## src/rtl/mc_ctrl.sv

```systemverilog
// Multi-cycle RV32-subset control FSM: sequences FETCH/DECODE/EXEC/MEM/WB, drives ALU selects
// and datapath strobes, and bounds memory waits with an optional timeout.
module mc_ctrl #(
    parameter int unsigned MEM_TIMEOUT = 16
) (
    input  logic        clk,
    input  logic        rst,
    input  logic [31:0] instr,
    input  logic [7:0]  zero,
    input  logic        mem_ready,
    output logic [4:0]  alu_op,
    output logic        alu_src_a,
    output logic [1:0]  alu_src_b,
    output logic        pc_write,
    output logic [1:0]  pc_src,
    output logic        ir_write,
    output logic        mem_read,
    output logic        mem_write,
    output logic        reg_write,
    output logic [1:0]  wb_sel,
    output logic        retire,
    output logic        illegal,
    output logic        bus_err,
    output logic [2:0]  state
);

    typedef enum logic [2:0] {
        ST_FETCH  = 3'd0,
        ST_DECODE = 3'd1,
        ST_EXEC   = 3'd2,
        ST_MEM    = 3'd3,
        ST_WB     = 3'd4
    } state_e;

    localparam logic [4:0] ALU_NOP   = 5'b00000;
    localparam logic [4:0] ALU_LUI   = 5'b00001;
    localparam logic [4:0] ALU_AUIPC = 5'b00010;
    localparam logic [4:0] ALU_ADD   = 5'b00011;
    localparam logic [4:0] ALU_SUB   = 5'b00100;
    localparam logic [4:0] ALU_SLL   = 5'b01000;
    localparam logic [4:0] ALU_SRL   = 5'b01100;
    localparam logic [4:0] ALU_SRA   = 5'b11000;

    localparam logic [6:0] OPC_LUI    = 7'b0110111;
    localparam logic [6:0] OPC_AUIPC  = 7'b0010111;
    localparam logic [6:0] OPC_JAL    = 7'b1101111;
    localparam logic [6:0] OPC_BRANCH = 7'b1100011;
    localparam logic [6:0] OPC_LOAD   = 7'b0000011;
    localparam logic [6:0] OPC_STORE  = 7'b0100011;
    localparam logic [6:0] OPC_OPIMM  = 7'b0010011;
    localparam logic [6:0] OPC_OP     = 7'b0110011;

    localparam int CW = (MEM_TIMEOUT > 1) ? $clog2(MEM_TIMEOUT) : 1;
    localparam logic [CW-1:0] TO_LAST = CW'(MEM_TIMEOUT - 1);

    typedef struct packed {
        logic [4:0] alu_op;
        logic       alu_src_a;
        logic [1:0] alu_src_b;
        logic       pc_write;
        logic [1:0] pc_src;
        logic       ir_write;
        logic       mem_read;
        logic       mem_write;
        logic       reg_write;
        logic [1:0] wb_sel;
        logic       retire;
        logic       illegal;
        logic       bus_err;
        logic [2:0] state;
    } ctrl_t;

    state_e      state_q, state_d;
    logic [CW-1:0] cnt_q, cnt_d;
    ctrl_t       ctrl_s, ctrl_out_s;

    logic [6:0]  opcode_s;
    logic [2:0]  f3_s;
    logic [6:0]  f7_s;
    logic        is_lui_s, is_auipc_s, is_jal_s, is_br_s, is_lw_s, is_sw_s, is_alu_s;
    logic        alu_imm_s, legal_s, timeout_s, waiting_s;
    logic [4:0]  alu_sel_s;
    logic        unused_s;

    assign opcode_s = instr[6:0];
    assign f3_s     = instr[14:12];
    assign f7_s     = instr[31:25];
    assign unused_s = ^{zero[7:1], instr[24:15], instr[11:7]};

    // Instruction classification and ALU operation for OP / OP-IMM
    always_comb begin
        is_lui_s   = 1'b0;
        is_auipc_s = 1'b0;
        is_jal_s   = 1'b0;
        is_br_s    = 1'b0;
        is_lw_s    = 1'b0;
        is_sw_s    = 1'b0;
        is_alu_s   = 1'b0;
        alu_imm_s  = 1'b0;
        alu_sel_s  = ALU_NOP;
        case (opcode_s)
            OPC_LUI:    is_lui_s   = 1'b1;
            OPC_AUIPC:  is_auipc_s = 1'b1;
            OPC_JAL:    is_jal_s   = 1'b1;
            OPC_BRANCH: is_br_s    = (f3_s == 3'b000) || (f3_s == 3'b001);
            OPC_LOAD:   is_lw_s    = (f3_s == 3'b010);
            OPC_STORE:  is_sw_s    = (f3_s == 3'b010);
            OPC_OPIMM: begin
                alu_imm_s = 1'b1;
                case (f3_s)
                    3'b000: begin is_alu_s = 1'b1; alu_sel_s = ALU_ADD; end
                    3'b001: begin is_alu_s = (f7_s == 7'h00); alu_sel_s = ALU_SLL; end
                    3'b101: begin
                        is_alu_s  = (f7_s == 7'h00) || (f7_s == 7'h20);
                        alu_sel_s = f7_s[5] ? ALU_SRA : ALU_SRL;
                    end
                    default: is_alu_s = 1'b0;
                endcase
            end
            OPC_OP: begin
                case (f3_s)
                    3'b000: begin
                        is_alu_s  = (f7_s == 7'h00) || (f7_s == 7'h20);
                        alu_sel_s = f7_s[5] ? ALU_SUB : ALU_ADD;
                    end
                    3'b001: begin is_alu_s = (f7_s == 7'h00); alu_sel_s = ALU_SLL; end
                    3'b101: begin
                        is_alu_s  = (f7_s == 7'h00) || (f7_s == 7'h20);
                        alu_sel_s = f7_s[5] ? ALU_SRA : ALU_SRL;
                    end
                    default: is_alu_s = 1'b0;
                endcase
            end
            default: is_alu_s = 1'b0;
        endcase
        legal_s = is_lui_s | is_auipc_s | is_jal_s | is_br_s | is_lw_s | is_sw_s | is_alu_s;
    end

    assign timeout_s = (MEM_TIMEOUT != 0) && (cnt_q == TO_LAST);
    assign waiting_s = ((state_q == ST_FETCH) || (state_q == ST_MEM)) && !mem_ready && !timeout_s;

    // Next-state and control decode
    always_comb begin
        ctrl_s       = '0;
        ctrl_s.state = state_q;
        state_d      = state_q;
        cnt_d        = waiting_s ? cnt_q + 1'b1 : '0;
        case (state_q)
            ST_FETCH: begin
                ctrl_s.mem_read = 1'b1;
                if (mem_ready) begin
                    ctrl_s.ir_write = 1'b1;
                    ctrl_s.pc_write = 1'b1;
                    state_d         = ST_DECODE;
                end else if (timeout_s) begin
                    ctrl_s.bus_err = 1'b1;
                    state_d        = ST_FETCH;
                end else begin
                    state_d = ST_FETCH;
                end
            end
            ST_DECODE: begin
                if (legal_s) begin
                    state_d = ST_EXEC;
                end else begin
                    ctrl_s.illegal = 1'b1;
                    state_d        = ST_FETCH;
                end
            end
            ST_EXEC: begin
                if (is_lui_s) begin
                    ctrl_s.alu_op    = ALU_LUI;
                    ctrl_s.alu_src_b = 2'd1;
                    state_d          = ST_WB;
                end else if (is_auipc_s) begin
                    ctrl_s.alu_op    = ALU_AUIPC;
                    ctrl_s.alu_src_b = 2'd2;
                    state_d          = ST_WB;
                end else if (is_alu_s) begin
                    ctrl_s.alu_op    = alu_sel_s;
                    ctrl_s.alu_src_b = {1'b0, alu_imm_s};
                    state_d          = ST_WB;
                end else if (is_lw_s || is_sw_s) begin
                    ctrl_s.alu_op    = ALU_ADD;
                    ctrl_s.alu_src_b = 2'd1;
                    state_d          = ST_MEM;
                end else if (is_jal_s) begin
                    ctrl_s.alu_op    = ALU_ADD;
                    ctrl_s.alu_src_a = 1'b1;
                    ctrl_s.alu_src_b = 2'd1;
                    ctrl_s.pc_write  = 1'b1;
                    ctrl_s.pc_src    = 2'd1;
                    state_d          = ST_WB;
                end else if (is_br_s) begin
                    // f3[0] distinguishes bne from beq
                    ctrl_s.alu_op   = ALU_SUB;
                    ctrl_s.pc_write = f3_s[0] ? ~zero[0] : zero[0];
                    ctrl_s.pc_src   = 2'd2;
                    ctrl_s.retire   = 1'b1;
                    state_d         = ST_FETCH;
                end else begin
                    state_d = ST_FETCH;
                end
            end
            ST_MEM: begin
                ctrl_s.alu_op    = ALU_ADD;
                ctrl_s.alu_src_b = 2'd1;
                ctrl_s.mem_read  = is_lw_s;
                ctrl_s.mem_write = ~is_lw_s;
                if (mem_ready) begin
                    ctrl_s.retire = ~is_lw_s;
                    state_d       = is_lw_s ? ST_WB : ST_FETCH;
                end else if (timeout_s) begin
                    ctrl_s.bus_err = 1'b1;
                    state_d        = ST_FETCH;
                end else begin
                    state_d = ST_MEM;
                end
            end
            ST_WB: begin
                ctrl_s.reg_write = 1'b1;
                ctrl_s.wb_sel    = is_lw_s ? 2'd1 : (is_jal_s ? 2'd2 : 2'd0);
                ctrl_s.retire    = 1'b1;
                state_d          = ST_FETCH;
            end
            default: begin
                state_d = ST_FETCH;
                cnt_d   = '0;
            end
        endcase
    end

    // State and wait-counter registers
    always_ff @(posedge clk) begin
        if (rst) begin
            state_q <= ST_FETCH;
            cnt_q   <= '0;
        end else begin
            state_q <= state_d;
            cnt_q   <= cnt_d;
        end
    end

    // Outputs forced quiet while reset is held
    always_comb begin
        if (rst) begin
            ctrl_out_s = '0;
        end else begin
            ctrl_out_s = ctrl_s;
        end
    end

    assign alu_op    = ctrl_out_s.alu_op;
    assign alu_src_a = ctrl_out_s.alu_src_a;
    assign alu_src_b = ctrl_out_s.alu_src_b;
    assign pc_write  = ctrl_out_s.pc_write;
    assign pc_src    = ctrl_out_s.pc_src;
    assign ir_write  = ctrl_out_s.ir_write;
    assign mem_read  = ctrl_out_s.mem_read;
    assign mem_write = ctrl_out_s.mem_write;
    assign reg_write = ctrl_out_s.reg_write;
    assign wb_sel    = ctrl_out_s.wb_sel;
    assign retire    = ctrl_out_s.retire;
    assign illegal   = ctrl_out_s.illegal;
    assign bus_err   = ctrl_out_s.bus_err;
    assign state     = ctrl_out_s.state;

endmodule

```

## config.mk

```make
export PLATFORM = ihp-sg13g2
export DESIGN_NAME = mc_ctrl
export DESIGN_NICKNAME = d
export VERILOG_FILES = /design/src/rtl/mc_ctrl.sv
export SDC_FILE = /design/constraint.sdc
export NUM_CORES = 1
export LEC_CHECK = 0
export BUFFER_PORTS_ARGS = -buffer_cell sg13g2_buf_4
export CORE_MARGIN = 25
export CORE_UTILIZATION = 27
export DETAILED_ROUTE_END_ITERATION = 8
export GPL_ROUTABILITY_DRIVEN = 0
export GPL_TIMING_DRIVEN = 0
export PLACE_DENSITY = 0.62
export RECOVER_POWER = 100
export SYNTH_ARGS = -nofsm -noshare
export SYNTH_HDL_FRONTEND = slang
export SYNTH_SLANG_ARGS = --single-unit
```

## constraint.sdc

```tcl
create_clock -name clk -period 1.7 [get_ports clk]
set_input_delay 0.34 -clock clk [delete_from_list [all_inputs] [get_ports clk]]
set_output_delay 0.34 -clock clk [all_outputs]
set_load 0.05 [all_outputs]
```

==> results of run 1 <==
==> worst max-delay path, stage by stage <==
cell and delay, ns:
buf_8 0.05, buf_4 0.10, nand2b_1 0.07, nand4_1 0.14, buf_1 0.12, or3_2 0.19, nand3_1 0.04, nor2b_2 0.10
buf_4 0.14
==> flip-flops by register name, indices dropped and copies added, names as in the netlist <==
signal	cells
cnt_q	4
state_q	3
==> per-layer routing <==
metal,part of all wire,global-route usage
Metal5,0,0
Metal2,0.52,0.0931
Metal4,0.010,0
Metal3,0.47,0.0675
==> path summary, 6_finish.rpt <==
check / from / to / slack, ns / depth (start not counted)
max reg2reg: state_q[1] / state_q[1] / 0.68 / 5
min: cnt_q[0] / cnt_q[0] / 0.32 / 1
max: instr[12] / alu_op[1] / 0.06 / 9
min reg2reg: cnt_q[0] / cnt_q[0] / 0.32 / 1
==> repair_timing <==
item	in CTS	in global routing
pin swaps	3	3
setup buffers	3	3
setup endpoints to repair	5	8
gates resized for setup	3	5
hold buffers	0	0
hold endpoints to repair	0	0
cloned	0	0
==> cells in the mapped netlist <==
| master | instances |
|---|---|
| nor2_1 | 14 |
| a21oi_1 | 11 |
| nor2b_1 | 9 |
| nor3_1 | 9 |
| inv_1 | 8 |
| dfrbpq_1 | 7 |
| nand2b_1 | 7 |
| nand2_1 | 5 |
| nand3_1 | 5 |
| nor4_1 | 5 |
| o21ai_1 | 5 |
| and3_1 | 4 |
| nand4_1 | 4 |
| and2_1 | 3 |
| or2_1 | 3 |
| or3_1 | 3 |
| xor2_1 | 3 |
| a21o_1 | 2 |
| nand3b_1 | 2 |
| or4_1 | 2 |
| a22oi_1 | 1 |
| buf_1 | 1 |
| buf_8 | 1 |
| nor2_2 | 1 |
| nor3_2 | 1 |
| nor4_2 | 1 |
| or3_2 | 1 |
| tiehi | 1 |
| xnor2_1 | 1 |
==> area by class of cell <==
cell class	count	area (sq um)	area share
Multi-Input combinational cell	102	1050	0.488
Timing Repair Buffer	49	584	0.272
Sequential cell	7	343	0.159
Tie cell	7	50.8	0.0236
Clock buffer	3	43.5	0.0203
Inverter	8	43.5	0.0203
Buffer	2	30.8	0.0143
Clock inverter	1	5.44	0.00253
==> metrics by stage <==
stage	setup slack (ns)	instances	setup TNS, ns
after floorplan	-0.0191	126	-0.0191
after global placement	-0.0109	168	-0.0109
after detailed placement	-0.175	169	-0.247
after CTS	0.0314	176	0
after global routing	-0.00114	179	-0.00114
final	0.0630	179	0
==> placed cells by master, fill, tap and decap left out, types with 2 or more instances in the layout <==
cell type,instances
buf_4,33
buf_1,14
nor2_1,13
a21oi_1,11
inv_1,9
nor3_1,8
nor2b_1,7
nand2b_1,7
dfrbpq_1,7
tiehi,7
buf_2,6
nand3_1,5
nand2_1,5
o21ai_1,5
nand4_1,4
nor4_2,3
and3_1,3
or3_1,3
or2_1,3
nor4_1,3
xor2_1,3
and2_1,3
nor2_2,2
nand3b_1,2
nor3_2,2
nor2b_2,2
or4_1,2
a21o_1,2
==> kinds of logic (layout without fill, tap and decap cells) <==
logic type,after synthesis,in the layout
AND/OR/NAND/NOR,79,79
AO/OA/AOI/OAI,19,19
buffers and inverters,10,63
flip-flops,7,7
XOR/XNOR,4,4
other,1,7
==> report_power, final <==
group	total [W]	switching, W	internal (W)
sequential	0.000230	0.00000298	0.000227
clock	0.000108	0.0000419	0.0000662
combinational	0.0000924	0.0000474	0.0000450
==> results.txt, run 1 <==
status: finished, final reports clean
skew final: 0.00304 ns
WL Metal2: 2.25 mm
Metal4 Wirelength: 45 um
Final Max Slew Viols: 0
worst slew pin tran: 0.226 ns
gr usage total: 0.0395
Remaining DRCs: 0
CTS tree: built
Max Clk Rate: 0.611 GHz
Post-Synthesis Cells: 120
Seq/Total Area, Yosys: 0.239
Well Taps: 0
Vias: 989
crit path max fanout: 8
number of global-route vias before repair: 1029
Synth Area per Inst: 11.9 sq um
Worst-Skew Late Latency: 0.16 ns
post-synthesis compound-gate area fraction: 0.127
Placed Area: 2100 sq um
Clk pin slew, worst setup/hold paths: 0.03 ns
synth unique cells: 29
Post-DRT Antenna Nets: 0
Simple-Gate Fraction of Synth Area: 0.537
crit path kind: primary input to output port
design area: 2150 sq um
largest family of logic cells by synthesized area: simple AND/OR/NAND/NOR gates
worst vdd ir: 1.01 mV
Core ar.: 4900 sq um
global-route wire length before repair: 6.84 mm
Crit. End Element: output port
DIE AREA: 15100 sq um
Final Routed Wirelength: 4.36 mm
Slew headroom: 0.910
worst-case clock buffer depth: 2
vias per cell: 5.53
htree depth: 1
Core Rows: 18
final period utilization: 0.963
HP Class: flop to flop
# IOs: 66
Metal3 WL post-DR: 2.07 mm
CTS Buf Count: 3
grt ovf: 0
Pre-Repair DR Iteration Count: 4
Hold Vio Cnt, Final: 0
Yosys Warn Count: 1
chip height: 123 um
WP data arrival: 1.30 ns
Clock Sinks: 7
post-synthesis register bit count: 7
top-area cell type share of the netlist area: 0.239
area grow syn2layout: 50.0%
LEAKAGE: 182 nW
minimum clock period: 1.64 ns
pin count of the biggest net entering global routing: 9
detailed placement HPWL: 3.78 mm
Initial Util: 0.293
Root Buffer: buf_4
initial antenna violation count: 0
Die W: 123 um
filler cell count: 321
Power Total: 0.000430 W
CP Launch Type: primary input
Cell Area, Synth: 1430 sq um
Worst EP required: 1.36 ns
pins over their fanout limit: 0
Final #Nets: 223
ratio of cells with drive above 1 in the final layout: 0.285
Power Dens Cells: 200 nW/um^2
max cap viols: 0
post-synthesis xor/xnor area fraction: 0.0405
Final Setup Violations: 0
post-synthesis mux area share: 0
cell taking the most area after synthesis: dfrbpq_1
n_diodes: 0
initial DRC count: 42
port bufs: 42
synth top area cells: dfrbpq_1, nor2_1, a21oi_1
Routed wire per std cell: 24.3 um
Fin Hold WS: 0.320 ns
Final Util: 0.439
No activity file was read; power rests on OpenSTA's default activity.
==> run 2: changes to the inputs <==
Settings changed: CELL_PAD_IN_SITES_DETAIL_PLACEMENT from default to 1, CELL_PAD_IN_SITES_GLOBAL_PLACEMENT from default to 2, CORE_UTILIZATION 27 to 22, PLACE_DENSITY 0.62 to 0.87, SKIP_LAST_GASP from default to 1.
==> results.txt, run 2 (same netlist as run 1, synthesis figures left out) <==
status: finished, final reports clean
global-route wire length before repair: 7.19 mm (+5.0%)
number of global-route vias before repair: 1054 (+2.4%)
worst-case clock buffer depth: 2 (unchanged)
Routed wire per std cell: 26.9 um (+10%)
placed insts: 169 (unchanged)
Pre-Repair DR Iteration Count: 4 (unchanged)
Metal3 WL post-DR: 1.99 mm (-3.5%)
filler cell count: 474 (+48%)
htree depth: 1 (unchanged)
worst vdd ir: 0.805 mV (-21%)
Hold Vio Cnt, Final: 0 (unchanged)
CTS Buf Count: 3 (unchanged)
most frequent cells in the layout: buf_4, buf_1, nor2_1
CTS tree: built
Slew headroom: 0.906 (-0.00432)
WP data arrival: 1.29 ns (about the same)
worst slew pin tran: 0.237 ns (+0.0108 ns)
HP Class: flop to flop
Well Taps: 0 (unchanged)
GR Metal4 Demand/Resource: 0 (unchanged)
pins over their fanout limit: 0 (unchanged)
Initial Util: 0.237 (-0.0561)
port bufs: 42 (unchanged)
skew final: 0.00135 ns (-0.00169 ns)
Clock Sinks: 7 (unchanged)
pin count of the biggest net entering global routing: 9 (unchanged)
initial DRC count: 59 (+40%)
Core Rows: 20 (+2)
CP Launch Type: primary input
Root Buffer: buf_4
RSZ-0062 raised after global routing: yes
Clk pin slew, worst setup/hold paths: 0.03 ns (about the same)
area grow syn2layout: 55.4%
detailed placement HPWL: 4.04 mm (+6.7%)
final period utilization: 0.961 (-0.00217)
Crit. End Element: output port
vias per cell: 5.39 (-2.4%)
Post-DRT Antenna Nets: 0 (unchanged)
Final Setup Violations: 0 (unchanged)
initial antenna violation count: 0 (unchanged)
# IOs: 66 (unchanged)
crit path kind: primary input to output port
minimum clock period: 1.63 ns (-0.00369 ns)
WL Metal2: 2.87 mm (+28%)
Regs by FF count: cnt_q: 4 flops, state_q: 3 flops
Core ar.: 6060 sq um (+24%)
Vias: 976 (-1.3%)
DIE AREA: 17100 sq um (+13%)
Die W: 131 um (+6.4%)
R2R Path Start: state_q[1]
most common cell after layout, fill and taps aside: buf_4
grt ovf: 0 (unchanged)
Worst-Skew Late Latency: 0.16 ns (about the same)
Largest Register: cnt_q
setup tns final: 0 ns (unchanged)
Crit. Startpoint: instr[12]
Remaining DRCs: 0 (unchanged)
grt Metal2 use: 0.0954 (+0.00236)
Max Clk Rate: 0.612 GHz (+0.23%)
Metal4 Wirelength: 6 um (-87%)
n_diodes: 0 (unchanged)
Hold Path Origin: cnt_q[0]
LEAKAGE: 233 nW (+28%)
ratio of cells with drive above 1 in the final layout: 0.298 (+0.0134)
Final #Nets: 225 (+0.90%)
crit path max fanout: 8 (unchanged)
Largest register FFs: 4 (unchanged)
max cap viols: 0 (unchanged)
gr usage total: 0.0370 (-0.00243)
Final Non-Filler Cells: 181 (+1.1%)
GRT busiest layer: Metal2
global routing usage on Metal3: 0.0569 (-0.0105)
Power Dens Cells: 193 nW/um^2 (-3.7%)
Worst EP required: 1.36 ns (about the same)
Final Routed Wirelength: 4.87 mm (+12%)
chip height: 131 um (+6.4%)
Final Max Slew Viols: 0 (unchanged)
==> run 2: per-layer routing <==
metal	up-vias	part of all wire
Metal3	2	0.41
Metal5	-	0
Metal1	542	-
Metal4	0	0.0012
Metal2	432	0.59
==> run 2: area by class of cell <==
class / instances / area [sq um] / share of cell area
tie cells: 7 / 50.8 / 0.0228
multi-input cells: 102 / 1060 / 0.474
clock buffers: 3 / 43.5 / 0.0195
clock inverters: 1 / 5.44 / 0.00244
inverters: 8 / 43.5 / 0.0195
flip-flops and latches: 7 / 343 / 0.154
repair buffers: 51 / 655 / 0.294
plain buffers: 2 / 30.8 / 0.0138
==> run 2: path summary, 6_finish.rpt <==
check                           cells after the start         end  slack, ns
worst max-delay path                                8   alu_op[4]       0.07
worst min-delay path                                1    cnt_q[0]       0.32
worst max register to register                      5  state_q[1]       0.62
worst min register to register                      1    cnt_q[0]       0.32
==> run 2: power breakdown <==
group	internal, W	switching [W]
Combinational	0.0000459	0.0000488
Clock	0.0000661	0.0000384
Sequential	0.000227	0.00000300
Total	0.000339	0.0000902
==> run 2: stage by stage <==
step | power [W] | util | setup WS, ns | area (sq um) | hold slack [ns]
2_1_floorplan | 0.000276 | - | -0.0191 | 1480 | 0.282
3_3_place_gp | 0.000321 | 0.345 | -0.0484 | 2090 | 0.297
3_5_place_dp | 0.000323 | 0.346 | -0.207 | 2100 | 0.314
4_1_cts | 0.000432 | 0.363 | 0.00832 | 2200 | 0.323
5_1_grt | 0.000451 | 0.368 | -0.0118 | 2230 | 0.350
6_report | 0.000429 | 0.368 | 0.0667 | 2230 | 0.318
==> run 2: timing repair <==
item                                    CTS  global route
hold buffers                              0             0
setup buffers                             3             5
gates resized for setup                   4            11
endpoints found under the setup margin    7             9
pin swaps                                 2             4
==> run 2: critical path: stages <==
cell	delay, ns
buf_8	0.05
buf_4	0.10
nand2b_1	0.08
nand4_1	0.15
nor3_2	0.16
and3_1	0.17
and3_2	0.16
buf_8	0.09
==> run 3: changes to the inputs <==
Settings changed: CORE_ASPECT_RATIO from default to 0.6.
==> results.txt, run 3 (same netlist as run 1, synthesis figures left out) <==
Clk pin slew, worst setup/hold paths: 0.03 ns (about the same)
grt ovf: 0 (unchanged)
Final Non-Filler Cells: 184 (+1.7%)
Final Routed Wirelength: 5.24 mm (+7.6%)
Core ar.: 6270 sq um (+3.5%)
placed insts: 169 (unchanged)
Final Max Slew Viols: 0 (unchanged)
Power Dens Cells: 190 nW/um^2 (-1.4%)
Worst-Skew Late Latency: 0.16 ns (about the same)
Regs by FF count: cnt_q: 4 flops, state_q: 3 flops
Vias: 1048 (+7.4%)
pins over their fanout limit: 0 (unchanged)
worst slew pin tran: 0.233 ns (-0.00382 ns)
cell mode on critical path: buf_8
# IOs: 66 (unchanged)
Root Buffer: buf_4
initial DRC count: 50 (-15%)
cell count of the worst hold path: 1 (unchanged)
Pre-Repair DR Iteration Count: 4 (unchanged)
most frequent cells in the layout: buf_4, nor2_1, buf_1
worst-case clock buffer depth: 2 (unchanged)
ratio of cells with drive above 1 in the final layout: 0.326 (+0.0277)
LEAKAGE: 244 nW (+4.7%)
setup tns final: 0 ns (unchanged)
global-route wire length before repair: 8.04 mm (+12%)
final period utilization: 0.957 (-0.00358)
Worst R2R End: state_q[1]
Worst EP required: 1.36 ns (about the same)
crit path kind: primary input to output port
Register-to-Register Path Depth: 5 (unchanged)
most common cell after layout, fill and taps aside: buf_4
HP Class: flop to flop
Hold Path Origin: cnt_q[0]
Remaining DRCs: 0 (unchanged)
chip height: 113 um (-14%)
crit path max fanout: 8 (unchanged)
area of the multi-input gates: 1060 sq um (+0.69%)
worst path cell trace: buf_8 -> buf_8 -> nand2b_1 -> nand4_1 -> buf_1 -> or3_2 -> nand3_1 -> nor2b_1 -> buf_8
minimum clock period: 1.63 ns (-0.00608 ns)
Final Util: 0.367 (-0.000767)
detailed placement HPWL: 4.47 mm (+11%)
port bufs: 42 (unchanged)
Well Taps: 0 (unchanged)
Hold Vio Cnt, Final: 0 (unchanged)
initial antenna violation count: 0 (unchanged)
CP peak stage delay: 0.19 ns (+0.02 ns)
Largest register FFs: 4 (unchanged)
Initial Util: 0.229 (-0.00794)
Crit. End Element: output port
Final #Nets: 228 (+1.3%)
Routed wire per std cell: 28.5 um (+5.8%)
max cap viols: 0 (unchanged)
CTS Buf Count: 3 (unchanged)
CP Launch Type: primary input
status: finished, final reports clean
vias per cell: 5.70 (+5.6%)
Power Total: 0.000437 W (+1.8%)
R2R Path Start: state_q[1]
htree depth: 1 (unchanged)
WP data arrival: 1.29 ns (about the same)
Post-DRT Antenna Nets: 0 (unchanged)
Worst Hold Path EP: cnt_q[0]
Max Clk Rate: 0.615 GHz (+0.37%)
Crit. Startpoint: instr[12]
worst vdd ir: 3.37 mV (+320%)
Clock Sinks: 7 (unchanged)
gr usage total: 0.0413 (+0.00423)
Largest Register: cnt_q
pin count of the biggest net entering global routing: 9 (unchanged)
number of global-route vias before repair: 1138 (+8.0%)
filler cell count: 489 (+3.2%)
FF-to-FF setup slack: 0.61 ns (about the same)
skew final: 0.00181 ns (+0.000464 ns)
register area: 343 sq um (unchanged)
Final Setup Violations: 0 (unchanged)
n_diodes: 0 (unchanged)
DIE AREA: 17400 sq um (+1.6%)
area grow syn2layout: 60.5%
RSZ-0062 raised after global routing: yes
Slew headroom: 0.907 (+0.00152)
CTS tree: built
Core Rows: 16 (-20%)
Die W: 154 um (+18%)
Critical-path top delay cell: or3_2
-- run 3: area by class of cell --
class,count,area share
clock inverter,1,0.00237
inverter,8,0.0189
clock buffer,3,0.0189
buffer,2,0.0134
multi-input combinational,102,0.462
timing repair buffer,54,0.313
tie,7,0.0221
sequential,7,0.149
-- run 3: timing repair --
action	4_1_cts	5_1_grt
hold buffers	0	0
gates resized for setup	5	8
setup buffers	3	8
pin swaps	2	5
endpoints found under the setup margin	7	10
gates cloned	0	0
-- run 3: routing by layer --
layer	track usage	up-vias	wire, um
Metal5	0	-	0
Metal3	0.0623	11	2220
Metal4	0	0	44
Metal1	-	548	-
Metal2	0.109	489	2970
-- run 3: worst max path at each step --
stage,to,slack [ns]
global placement,alu_op[4],-0.06
CTS,alu_op[4],-0.02
detailed placement,alu_op[4],-0.23
global route,alu_op[2],-0.008
finish,alu_op[1],0.07
floorplan,alu_op[4],-0.02
-- run 3: through the flow --
stage	instance area [sq um]	hold slack [ns]	setup slack, ns
2_1_floorplan	1480	0.282	-0.0191
3_3_place_gp	2090	0.303	-0.0607
3_5_place_dp	2100	0.309	-0.226
4_1_cts	2210	0.321	-0.0231
5_1_grt	2300	0.346	-0.00814
6_report	2300	0.317	0.0728
-- run 3: where the power goes --
part | switching [W] | internal (W)
registers | 0.00000304 | 0.000227
clock network | 0.0000413 | 0.0000662
logic | 0.0000512 | 0.0000484
total | 0.0000956 | 0.000341
-- run 3: critical path, delay by kind of cell --
| family | cells | cell delay, ns |
|---|---|---|
| AND/OR/NAND/NOR | 5 | 0.58 |
| buffers and inverters | 4 | 0.36 |
